**src/rtl/selector_arb_pkg.sv**
```systemverilog
// Shared types and the round-robin pick helper for the selector arbiter.
package selector_arb_pkg;

  localparam int unsigned MaxEntries = 32;
  localparam int unsigned MaxIdxW    = $clog2(MaxEntries);

  typedef enum logic {
    IDLE  = 1'b0,
    GRANT = 1'b1
  } arb_state_e;

  // First set bit of valid at or after ptr, wrapping at n; returns ptr when none is set.
  function automatic int unsigned rr_pick(input logic [MaxEntries-1:0] valid,
                                          input int unsigned           n,
                                          input int unsigned           ptr);
    int unsigned idx;
    int unsigned off;
    int unsigned pick;
    pick = ptr;
    for (int unsigned i = 0; i < MaxEntries; i++) begin
      off = MaxEntries - 1 - i;
      if (off < n) begin
        idx = ptr + off;
        if (idx >= n) idx = idx - n;
        if (valid[MaxIdxW'(idx)]) pick = idx;
      end
    end
    return pick;
  endfunction

endpackage

```
**src/rtl/selector_if.sv**
```systemverilog
// Lane selector: muxes one lane out of N (DEMUX=0) or steers one value onto lane sel, zero elsewhere (DEMUX=1).
interface selector_if #(
  parameter int unsigned N     = 4,
  parameter int unsigned W     = 32,
  parameter bit          DEMUX = 1'b0
);
  localparam int unsigned SelW = (N > 1) ? $clog2(N) : 1;

  logic [N*W-1:0]  lanes;
  logic [W-1:0]    one;
  logic [SelW-1:0] sel;

  if (DEMUX) begin : g_demux
    always_comb begin
      lanes             = '0;
      lanes[sel*W +: W] = one;
    end
  end else begin : g_mux
    assign one = lanes[sel*W +: W];
  end

endinterface

```
**src/rtl/selector_tag_fifo.sv**
```systemverilog
// In-order tag FIFO recording the source index of each accepted request.
module selector_tag_fifo #(
  parameter int unsigned DEPTH = 4,
  parameter int unsigned W     = 2
) (
  input  logic                     clk_i,
  input  logic                     rst_ni,
  input  logic                     push_i,
  input  logic [W-1:0]             data_i,
  input  logic                     pop_i,
  output logic [W-1:0]             data_o,
  output logic                     full_o,
  output logic                     empty_o,
  output logic [$clog2(DEPTH):0]   count_o
);
  localparam int unsigned PtrW = $clog2(DEPTH);
  localparam int unsigned CntW = PtrW + 1;

  logic [W-1:0]    mem_q [DEPTH];
  logic [PtrW-1:0] wr_q, rd_q;
  logic [CntW-1:0] count_q;
  logic            do_push, do_pop;

  assign full_o  = (count_q == CntW'(DEPTH));
  assign empty_o = (count_q == '0);
  assign count_o = count_q;
  assign data_o  = mem_q[rd_q];
  assign do_push = push_i & ~full_o;
  assign do_pop  = pop_i & ~empty_o;

  always_ff @(posedge clk_i or negedge rst_ni) begin
    if (!rst_ni) begin
      for (int i = 0; i < int'(DEPTH); i++) mem_q[i] <= '0;
      wr_q    <= '0;
      rd_q    <= '0;
      count_q <= '0;
    end else begin
      if (do_push) begin
        mem_q[wr_q] <= data_i;
        wr_q        <= wr_q + 1'b1;
      end
      if (do_pop) rd_q <= rd_q + 1'b1;
      count_q <= count_q + CntW'(do_push) - CntW'(do_pop);
    end
  end

endmodule

```
**src/rtl/selector_rr_arbiter.sv**
```systemverilog
// Round-robin share of one request/response port among ENTRIES requesters; responses return in order.
// Optional per-requester grant counters are built when SELECTOR_ARB_PERF_EN is defined.
module selector_rr_arbiter
  import selector_arb_pkg::*;
#(
  parameter int unsigned ENTRIES = 4,
  parameter int unsigned REQ_W   = 32,
  parameter int unsigned RSP_W   = 32,
  parameter int unsigned DEPTH   = 4,
  parameter int unsigned CNT_W   = 16,
  localparam int unsigned SelW   = $clog2(ENTRIES),
  localparam int unsigned OccW   = $clog2(DEPTH) + 1
) (
  input  logic                     i_clk,
  input  logic                     i_rst_n,
  input  logic [ENTRIES-1:0]       i_req_valid,
  output logic [ENTRIES-1:0]       o_req_ready,
  input  logic [ENTRIES*REQ_W-1:0] i_req_data,
  output logic                     o_req_valid,
  input  logic                     i_req_ready,
  output logic [REQ_W-1:0]         o_req_data,
  output logic [SelW-1:0]          o_req_src,
  input  logic                     i_rsp_valid,
  output logic                     o_rsp_ready,
  input  logic [RSP_W-1:0]         i_rsp_data,
  output logic [ENTRIES-1:0]       o_rsp_valid,
  input  logic [ENTRIES-1:0]       i_rsp_ready,
  output logic [ENTRIES*RSP_W-1:0] o_rsp_data,
  output logic [OccW-1:0]          o_outstanding,
  output logic                     o_err_unexp,
  output logic [ENTRIES*CNT_W-1:0] o_grant_cnt
);

  arb_state_e          state_q, state_d;
  logic [SelW-1:0]     grant_q, grant_d;
  logic [SelW-1:0]     ptr_q, ptr_d;
  logic                err_q;

  logic                in_grant, req_fire, rsp_pop, full_after;
  logic                fifo_full, fifo_empty;
  logic [SelW-1:0]     head, ptr_nxt, pick_idle, pick_next;
  logic [ENTRIES-1:0]  other_valid;

  selector_if #(.N(ENTRIES), .W(REQ_W), .DEMUX(1'b0)) req_sel ();
  selector_if #(.N(ENTRIES), .W(RSP_W), .DEMUX(1'b1)) rsp_sel ();

  assign in_grant    = (state_q == GRANT);
  assign req_fire    = in_grant & i_req_ready;
  assign ptr_nxt     = (grant_q == SelW'(ENTRIES - 1)) ? '0 : grant_q + 1'b1;
  assign other_valid = i_req_valid & ~(ENTRIES'(1'b1) << grant_q);
  assign pick_idle   = SelW'(rr_pick(MaxEntries'(i_req_valid), ENTRIES, 32'(ptr_q)));
  assign pick_next   = SelW'(rr_pick(MaxEntries'(other_valid), ENTRIES, 32'(ptr_nxt)));
  // Only reachable in GRANT where occupancy never exceeds DEPTH-1.
  assign full_after  = (o_outstanding == OccW'(DEPTH - 1)) && !rsp_pop;

  // Request side
  assign req_sel.lanes = i_req_data;
  assign req_sel.sel   = grant_q;
  assign o_req_valid   = in_grant;
  assign o_req_src     = grant_q;
  assign o_req_data    = in_grant ? req_sel.one : '0;
  assign o_req_ready   = in_grant ? (ENTRIES'(i_req_ready) << grant_q) : '0;

  // Response side, steered by the oldest outstanding tag
  assign rsp_sel.one   = i_rsp_data;
  assign rsp_sel.sel   = head;
  assign o_rsp_data    = fifo_empty ? '0 : rsp_sel.lanes;
  assign o_rsp_valid   = (i_rsp_valid && !fifo_empty) ? (ENTRIES'(1'b1) << head) : '0;
  assign o_rsp_ready   = i_rsp_ready[head] & ~fifo_empty;
  assign rsp_pop       = i_rsp_valid & o_rsp_ready;
  assign o_err_unexp   = err_q;

  selector_tag_fifo #(.DEPTH(DEPTH), .W(SelW)) u_tag_fifo (
    .clk_i   (i_clk),
    .rst_ni  (i_rst_n),
    .push_i  (req_fire),
    .data_i  (grant_q),
    .pop_i   (rsp_pop),
    .data_o  (head),
    .full_o  (fifo_full),
    .empty_o (fifo_empty),
    .count_o (o_outstanding)
  );

  always_comb begin
    state_d = state_q;
    grant_d = grant_q;
    ptr_d   = ptr_q;
    case (state_q)
      IDLE: begin
        if (|i_req_valid && !fifo_full) begin
          grant_d = pick_idle;
          state_d = GRANT;
        end
      end
      GRANT: begin
        if (i_req_ready) begin
          ptr_d = ptr_nxt;
          if (|other_valid && !full_after) grant_d = pick_next;
          else                             state_d = IDLE;
        end
      end
      default: state_d = IDLE;
    endcase
  end

  always_ff @(posedge i_clk or negedge i_rst_n) begin
    if (!i_rst_n) begin
      state_q <= IDLE;
      grant_q <= '0;
      ptr_q   <= '0;
      err_q   <= 1'b0;
    end else begin
      state_q <= state_d;
      grant_q <= grant_d;
      ptr_q   <= ptr_d;
      if (i_rsp_valid && fifo_empty) err_q <= 1'b1;
    end
  end

`ifdef SELECTOR_ARB_PERF_EN
  logic [ENTRIES-1:0][CNT_W-1:0] cnt_q;

  always_ff @(posedge i_clk or negedge i_rst_n) begin
    if (!i_rst_n) begin
      cnt_q <= '0;
    end else if (req_fire && (cnt_q[grant_q] != '1)) begin
      cnt_q[grant_q] <= cnt_q[grant_q] + 1'b1;
    end
  end

  assign o_grant_cnt = cnt_q;
`else
  assign o_grant_cnt = '0;
`endif

  // Granted requester must hold its request until accepted.
  a_hold_valid: assert property (@(posedge i_clk) disable iff (!i_rst_n)
                                 in_grant |-> i_req_valid[grant_q]);

endmodule

```
**config.mk**
```make
export PLATFORM = ihp-sg13g2
export DESIGN_NAME = selector_rr_arbiter
export DESIGN_NICKNAME = d
export VERILOG_FILES = /design/src/rtl/selector_arb_pkg.sv /design/src/rtl/selector_if.sv /design/src/rtl/selector_tag_fifo.sv /design/src/rtl/selector_rr_arbiter.sv
export SDC_FILE = /design/constraint.sdc
export NUM_CORES = 1
export LEC_CHECK = 0
export ABC_CLOCK_PERIOD_IN_PS = 1950
export BUFFER_PORTS_ARGS = -buffer_cell sg13g2_buf_1
export CORE_MARGIN = 20
export CORE_UTILIZATION = 39
export CTS_CLUSTER_SIZE = 7
export DETAILED_ROUTE_END_ITERATION = 10
export GPL_TIMING_DRIVEN = 0
export PLACE_DENSITY = 0.82
export SLEW_MARGIN = 20
export SYNTH_ARGS = -nofsm -noshare
export SYNTH_HDL_FRONTEND = slang
export SYNTH_HIERARCHICAL = 1
export SYNTH_SLANG_ARGS = --single-unit
```
**constraint.sdc**
```tcl
create_clock -name i_clk -period 1.95 [get_ports i_clk]
set_input_delay 0.0975 -clock i_clk [delete_from_list [all_inputs] [get_ports i_clk]]
set_output_delay 0.0975 -clock i_clk [all_outputs]
set_load 0.02 [all_outputs]
```
# Word-level counts from Yosys, hierarchy flattened
# Cells that the tools add are included.
dict set report totals {
  input_bits 172
  word_cells 144
  regBits 21
  out_inout_bits 240
}
dict set report op_classes {
  add_sub_neg 20
  magnitude_cmp 20
  muxes 53
  shifts 6
  n_reduce_logical 15
  n_bitwise 13
  n_eq_ne 6
}
# cell count
set ops {}
lappend ops {{$and 128x128->128} 1}
lappend ops {{$mux 128} 1}
lappend ops {{$shift 32x34->128 const A} 1}
lappend ops {{$shiftx 128x8->32} 1}
lappend ops {{$shiftx 32x34->128} 1}
lappend ops {{$lt 5x6->1 const B} 8}
lappend ops {{$bmux 1 s5} 8}
lappend ops {{$mux 5} 8}
lappend ops {{$neg 7->34} 1}
lappend ops {{$mux 32} 1}
lappend ops {{$mux 2} 15}
lappend ops {{$ge 3x3->1 const B} 8}
lappend ops {{$sub 3x3->4 const B} 6}
lappend ops {{$add 2x2->3 const B} 4}
lappend ops {{$mux 1} 12}
lappend ops {{$bwmux 8} 1}
lappend ops {{$mux 4} 2}
lappend ops {{$reduce_or 4->1} 2}
lappend ops {{$shl 1x2->4 const A} 2}
lappend ops {{$sub 2x3->4 const B} 2}
lappend ops {{$add 2x1->2 const B} 3}
lappend ops {{$add 2x1->3 const B} 2}
lappend ops {{$ge 2x3->1 const B} 2}
lappend ops {{$logic_and 1x1->1} 6}
lappend ops {{other kinds (24)} 35}

# Depth between registers and ports, before layout
dict set report logic_depth {
  depth_word 15
  depth_mapped 10
  depth_no_buf 7
}

# Cells and area by module
# The synthesis kept the hierarchy.
# module cells_each seq_area_each_um2 instances area_per_inst_um2
set by_module_without_submodules {}
lappend by_module_without_submodules {selector_rr_arbiter 410 293.9 1 4590.4}
lappend by_module_without_submodules {selector_tag_fifo 65 734.8 1 1393.5}

# Worst setup path before layout
# No wires, ideal clock.
dict set report synth_timing {
  path_type {register -> register}
  startpoint {reg u_tag_fifo.rd_q[0]}
  endpoint {reg u_tag_fifo.count_q[2] (netlist: u_tag_fifo/count_o[2])}
  synth_period_minus_slack_ns 1.436
  path_stages_with_launch 9
  arrival_time_ns 1.313
  setup_ns 0.122
  slack_ns 0.514
  required_ns 1.828
  path_buffers 2
  path_cell_list {dfrbpq_1 > mux4_1 > buf_8 > mux4_1 > and2_1 > buf_4 > nor2b_1 > and4_2 > nor3_1}
}
dict set report synth_between {
  elab_chain_cells 10
}
# element line
set synth_lines {}
lappend synth_lines {{from (decl)} selector_tag_fifo.sv:20} ;# logic [PtrW-1:0] wr_q, rd_q;
lappend synth_lines {{from (signal assigned)} selector_tag_fifo.sv:42} ;# if (do_pop) rd_q <= rd_q + 1'b1;
lappend synth_lines {{$not 2->3 (not written as such)} selector_tag_fifo.sv:27} ;# assign data_o = mem_q[rd_q];
lappend synth_lines {{$bmux 2 s2} selector_tag_fifo.sv:27}
lappend synth_lines {{$mux 2 (not written as such) (2 in series)} selector_tag_fifo.sv:27}
lappend synth_lines {{via head[1]} selector_rr_arbiter.sv:41} ;# logic [SelW-1:0] head, ptr_nxt, pick_idle, pick_next;
lappend synth_lines {{$bmux 1 s2} selector_rr_arbiter.sv:69} ;# assign o_rsp_ready = i_rsp_ready[head] & ~fifo_empty;
lappend synth_lines {{$mux 1 (not written as such)} selector_rr_arbiter.sv:69}
lappend synth_lines {{$and 1x1->1} selector_rr_arbiter.sv:69}
lappend synth_lines {{$and 1x1->1} selector_rr_arbiter.sv:70} ;# assign rsp_pop = i_rsp_valid & o_rsp_ready;
lappend synth_lines {{via rsp_pop} selector_rr_arbiter.sv:39} ;# logic in_grant, req_fire, rsp_pop, full_after;
lappend synth_lines {{$and 1x1->1} selector_tag_fifo.sv:29} ;# assign do_pop = pop_i & ~empty_o;
lappend synth_lines {{$sub 3x1->3} selector_tag_fifo.sv:43} ;# count_q <= count_q + CntW'(do_push) - CntW'(do_pop);
lappend synth_lines {{to (signal assigned)} selector_tag_fifo.sv:43}
lappend synth_lines {{to (decl)} selector_tag_fifo.sv:21} ;# logic [CntW-1:0] count_q;
# The timed path passes the listed nets, and every way through them passes these cells. The select of a mux whose other input is x is not followed.
# A chain may end at the register's enable or synchronous reset.

# Worst setup path after layout
dict set report layout_timing {
  startpoint {reg grant_q[0] (netlist: o_req_src[0])}
  endpoint {out o_req_data[21]}
}
dict set report layout_between {
  elab_chain_cells 2
}
# element line
set layout_lines {}
lappend layout_lines {{from (decl)} selector_rr_arbiter.sv:35} ;# logic [SelW-1:0] grant_q, grant_d;
lappend layout_lines {{from (signal assigned)} selector_rr_arbiter.sv:115} ;# grant_q <= grant_d;
lappend layout_lines {{$shiftx 128x8->32} selector_if.sv:19} ;# assign one = lanes[sel*W +: W];
lappend layout_lines {{$mux 32} selector_rr_arbiter.sv:61} ;# assign o_req_data = in_grant ? req_sel.one : '0;
lappend layout_lines {{to (decl)} selector_rr_arbiter.sv:21} ;# output logic [REQ_W-1:0] o_req_data,
# No other way between the ends.

==> impl_metrics.ini <==
[pwr]
power_density_mw_per_mm2 = 734
vdd_ir_drop_max_mv = 15.7
p_leak_uw = 0.388

[timing]
relSlewSlack_pct = 89.2
clock.fmax_mhz = 546
clock_skew_ns = 0.00410
rsz0062_at_grt = false
fin_crit_sh_pct = 94.0
slew_viol_final = 0
hold_viol = 0
holdWs_ns = 0.114
worst_pin_slew_ns = 0.271
fin_tns_setup_ns = 0
min_period_ns = 1.83
drv_fanout = 0
finalSetupViolCount = 0

[floorplanning]
fp.coreArea_mm2 = 0.0149
die_w_um = 164
fp-row-count = 32
tapCellCount = 0
floorplan.initialDensity_pct = 40.1
die_area_mm2 = 0.0269
io_pins = 412
die_y_um = 164

[route]
firstDrtPassIters = 4
drtIter0Drc = 276
drt-vias-per-instance = 4.82
drc = 0
postRouteAntennaNets = 0
wirelength_um = 25100
vias = 4480
wl_per_cell_um = 27.0

[global_route]
grt_pass1_vias = 4246
gr-total-overflow = 0
grt_use_total_pct = 11.7
antenna_found_initial = 0
grt_max_degree = 9
grt_pass1_wl_um = 34300

[placement]
dpl.cell_count = 922
dp_hpwl_um = 23200
portBuffers = 343
place_area_mm2 = 0.00923
gp_congestion = 0.686

[cells_and_area]
fin_area_mm2 = 0.00933
multi_input_area_mm2 = 0.00409
regArea_mm2 = 0.00103
areaGrowthSynthToFinish_pct = 55.9
postLayoutCoreUtil_pct = 62.5
fin_nets = 1101
antenna_cells = 0
fin_cells = 930
drive_above_1_share_pct = 3.12
fillerInstances = 876

[logic_synthesis]
yosys_most_used_dff = dfrbpq_1
synth_top_area_share_pct = 22.3
yosysWarnings = 4
yosysUniqueCellTypes = 34
syn_avg_cell_area_um2 = 12.6
synth-seq-area-share_pct = 17.2
netlist_instances = 475
ys_top_cells_by_area = mux4_1 22%, dfrbpq_1 17%, nor2_1 17%
synth-seq-cells = 21
synth_top_area_cell = mux4_1
synth_area_mm2 = 0.00598

[worst_hold_path]
hp-class = in2reg

[clock_tree]
root_buffer = buf_4
cts_sinks = 21
h-tree-depth = 2
cts.reportedPaths.clkPinSlew_ns = 0.04
clock_latency_ns = 0.19
cts_tree = built
ctsHoldBuffers = 0
clockBufferDepth = 2
cts_inserted_buffers = 5
postCtsSetupBuffers = 0

[worst_setup_path]
worst_ep_required_time_ns = 1.85
critical_path_class = reg2out
start_kind = flip-flop
path_max_fanout = 8
worstPathArrival_ns = 1.73
ff2ff_setup_slack_ns = 0.20
end_kind = primary output

[run_status]
status = completed

[run]
maxCapViolations = 0
## metrics by stage
step	total power, uW	setup WS, ns
5_1_grt	7290	0.0437
4_1_cts	6850	0.112
3_5_place_dp	6640	0.0305
3_3_place_gp	6380	0.309
2_1_floorplan	4830	0.514
6_report	6850	0.118
## final cells by class
cell class / count / share of cell area, %
buffer: 105 / 8.91
clock buffer: 5 / 0.778
clock inverter: 3 / 0.175
inverter: 7 / 0.408
multi-input combinational: 341 / 43.8
sequential: 21 / 11.0
tie: 64 / 4.98
timing repair buffer: 384 / 29.9
## cell families (layout without fill, tap and decap cells)
logic type	after synthesis	after routing	share of synthesized area [%]
XOR/XNOR	5	5	1.21
buffers and inverters	112	504	14.5
AND/OR/NAND/NOR	261	261	36.1
flip-flops	21	21	17.2
other	1	64	0.121
multiplexers	45	45	25.3
AO/OA/AOI/OAI	30	30	5.52
## cells in the mapped netlist, drive strengths merged (2+ instances only)
cell and count:
nor4 4, a21o 5, xnor2 4, nand3b 2, a221oi 4, mux4 35, and2 36, a21oi 10
and4 3, or2 2, buf 105, o21ai 10, nor2b 9, nand2b 42, nand2 9, nand3 4
nor3 9, inv 7, dfrbpq 21, mux2 10, nor2 140
## what timing repair did
item,CTS,global route
endpoints found under the setup margin,16,1
cloned,0,0
resized for setup,3,1
## state kept, by name, indices dropped and copies added (netlist names)
| signal | cells |
|---|---|
| u_tag_fifo/mem_q | 8 |
| u_tag_fifo/count_o | 3 |
| o_req_src | 2 |
| ptr_q | 2 |
| u_tag_fifo/rd_q | 2 |
| u_tag_fifo/wr_q | 2 |
| o_err_unexp | 1 |
| o_req_valid | 1 |
## cell usage in the layout, fill, tap and decap left out, drive strengths merged, types with 5 or more instances in the layout
master,instances
inv,10
nor3,9
a21o,5
nor2b,9
nor2,140
and2,36
tielo,64
mux2,10
a21oi,10
nand2,9
nand2b,42
buf,494
dfrbpq,21
mux4,35
o21ai,10
## per-layer routing
layer	global-route usage, %	vias up	routed length (um)
Metal1	-	2410	-
Metal2	28.0	1946	12300
Metal3	19.6	124	12200
Metal4	0.0514	0	647
Metal5	0	-	0
## worst paths after layout
| kind | end | cells past startpoint | start |
|---|---|---|---|
| worst max-delay path | o_req_data[21] | 8 | o_req_src[0] |
| worst max register to register | u_tag_fifo/count_o[1] | 9 | u_tag_fifo/rd_q[0] |
| max in group asynchronous | o_err_unexp | 3 | i_rst_n |
| worst min-delay path | o_err_unexp | 2 | i_rsp_valid |
| worst min register to register | o_err_unexp | 1 | o_err_unexp |
| min in group asynchronous | ptr_q[0] | 2 | i_rst_n |
## critical path: stages (launching register included)
cell	delay, ns
dfrbpq_1	0.25
buf_2	0.13
buf_4	0.11
buf_2	0.18
buf_4	0.16
buf_2	0.20
mux4_1	0.30
and2_1	0.09
buf_1	0.12
## power by group
group / internal (uW) / switching, uW
clock network: 99.0 / 95.7
registers: 869 / 118
logic: 2340 / 3320
total: 3310 / 3540
No activity file was read; power rests on OpenSTA's default activity.
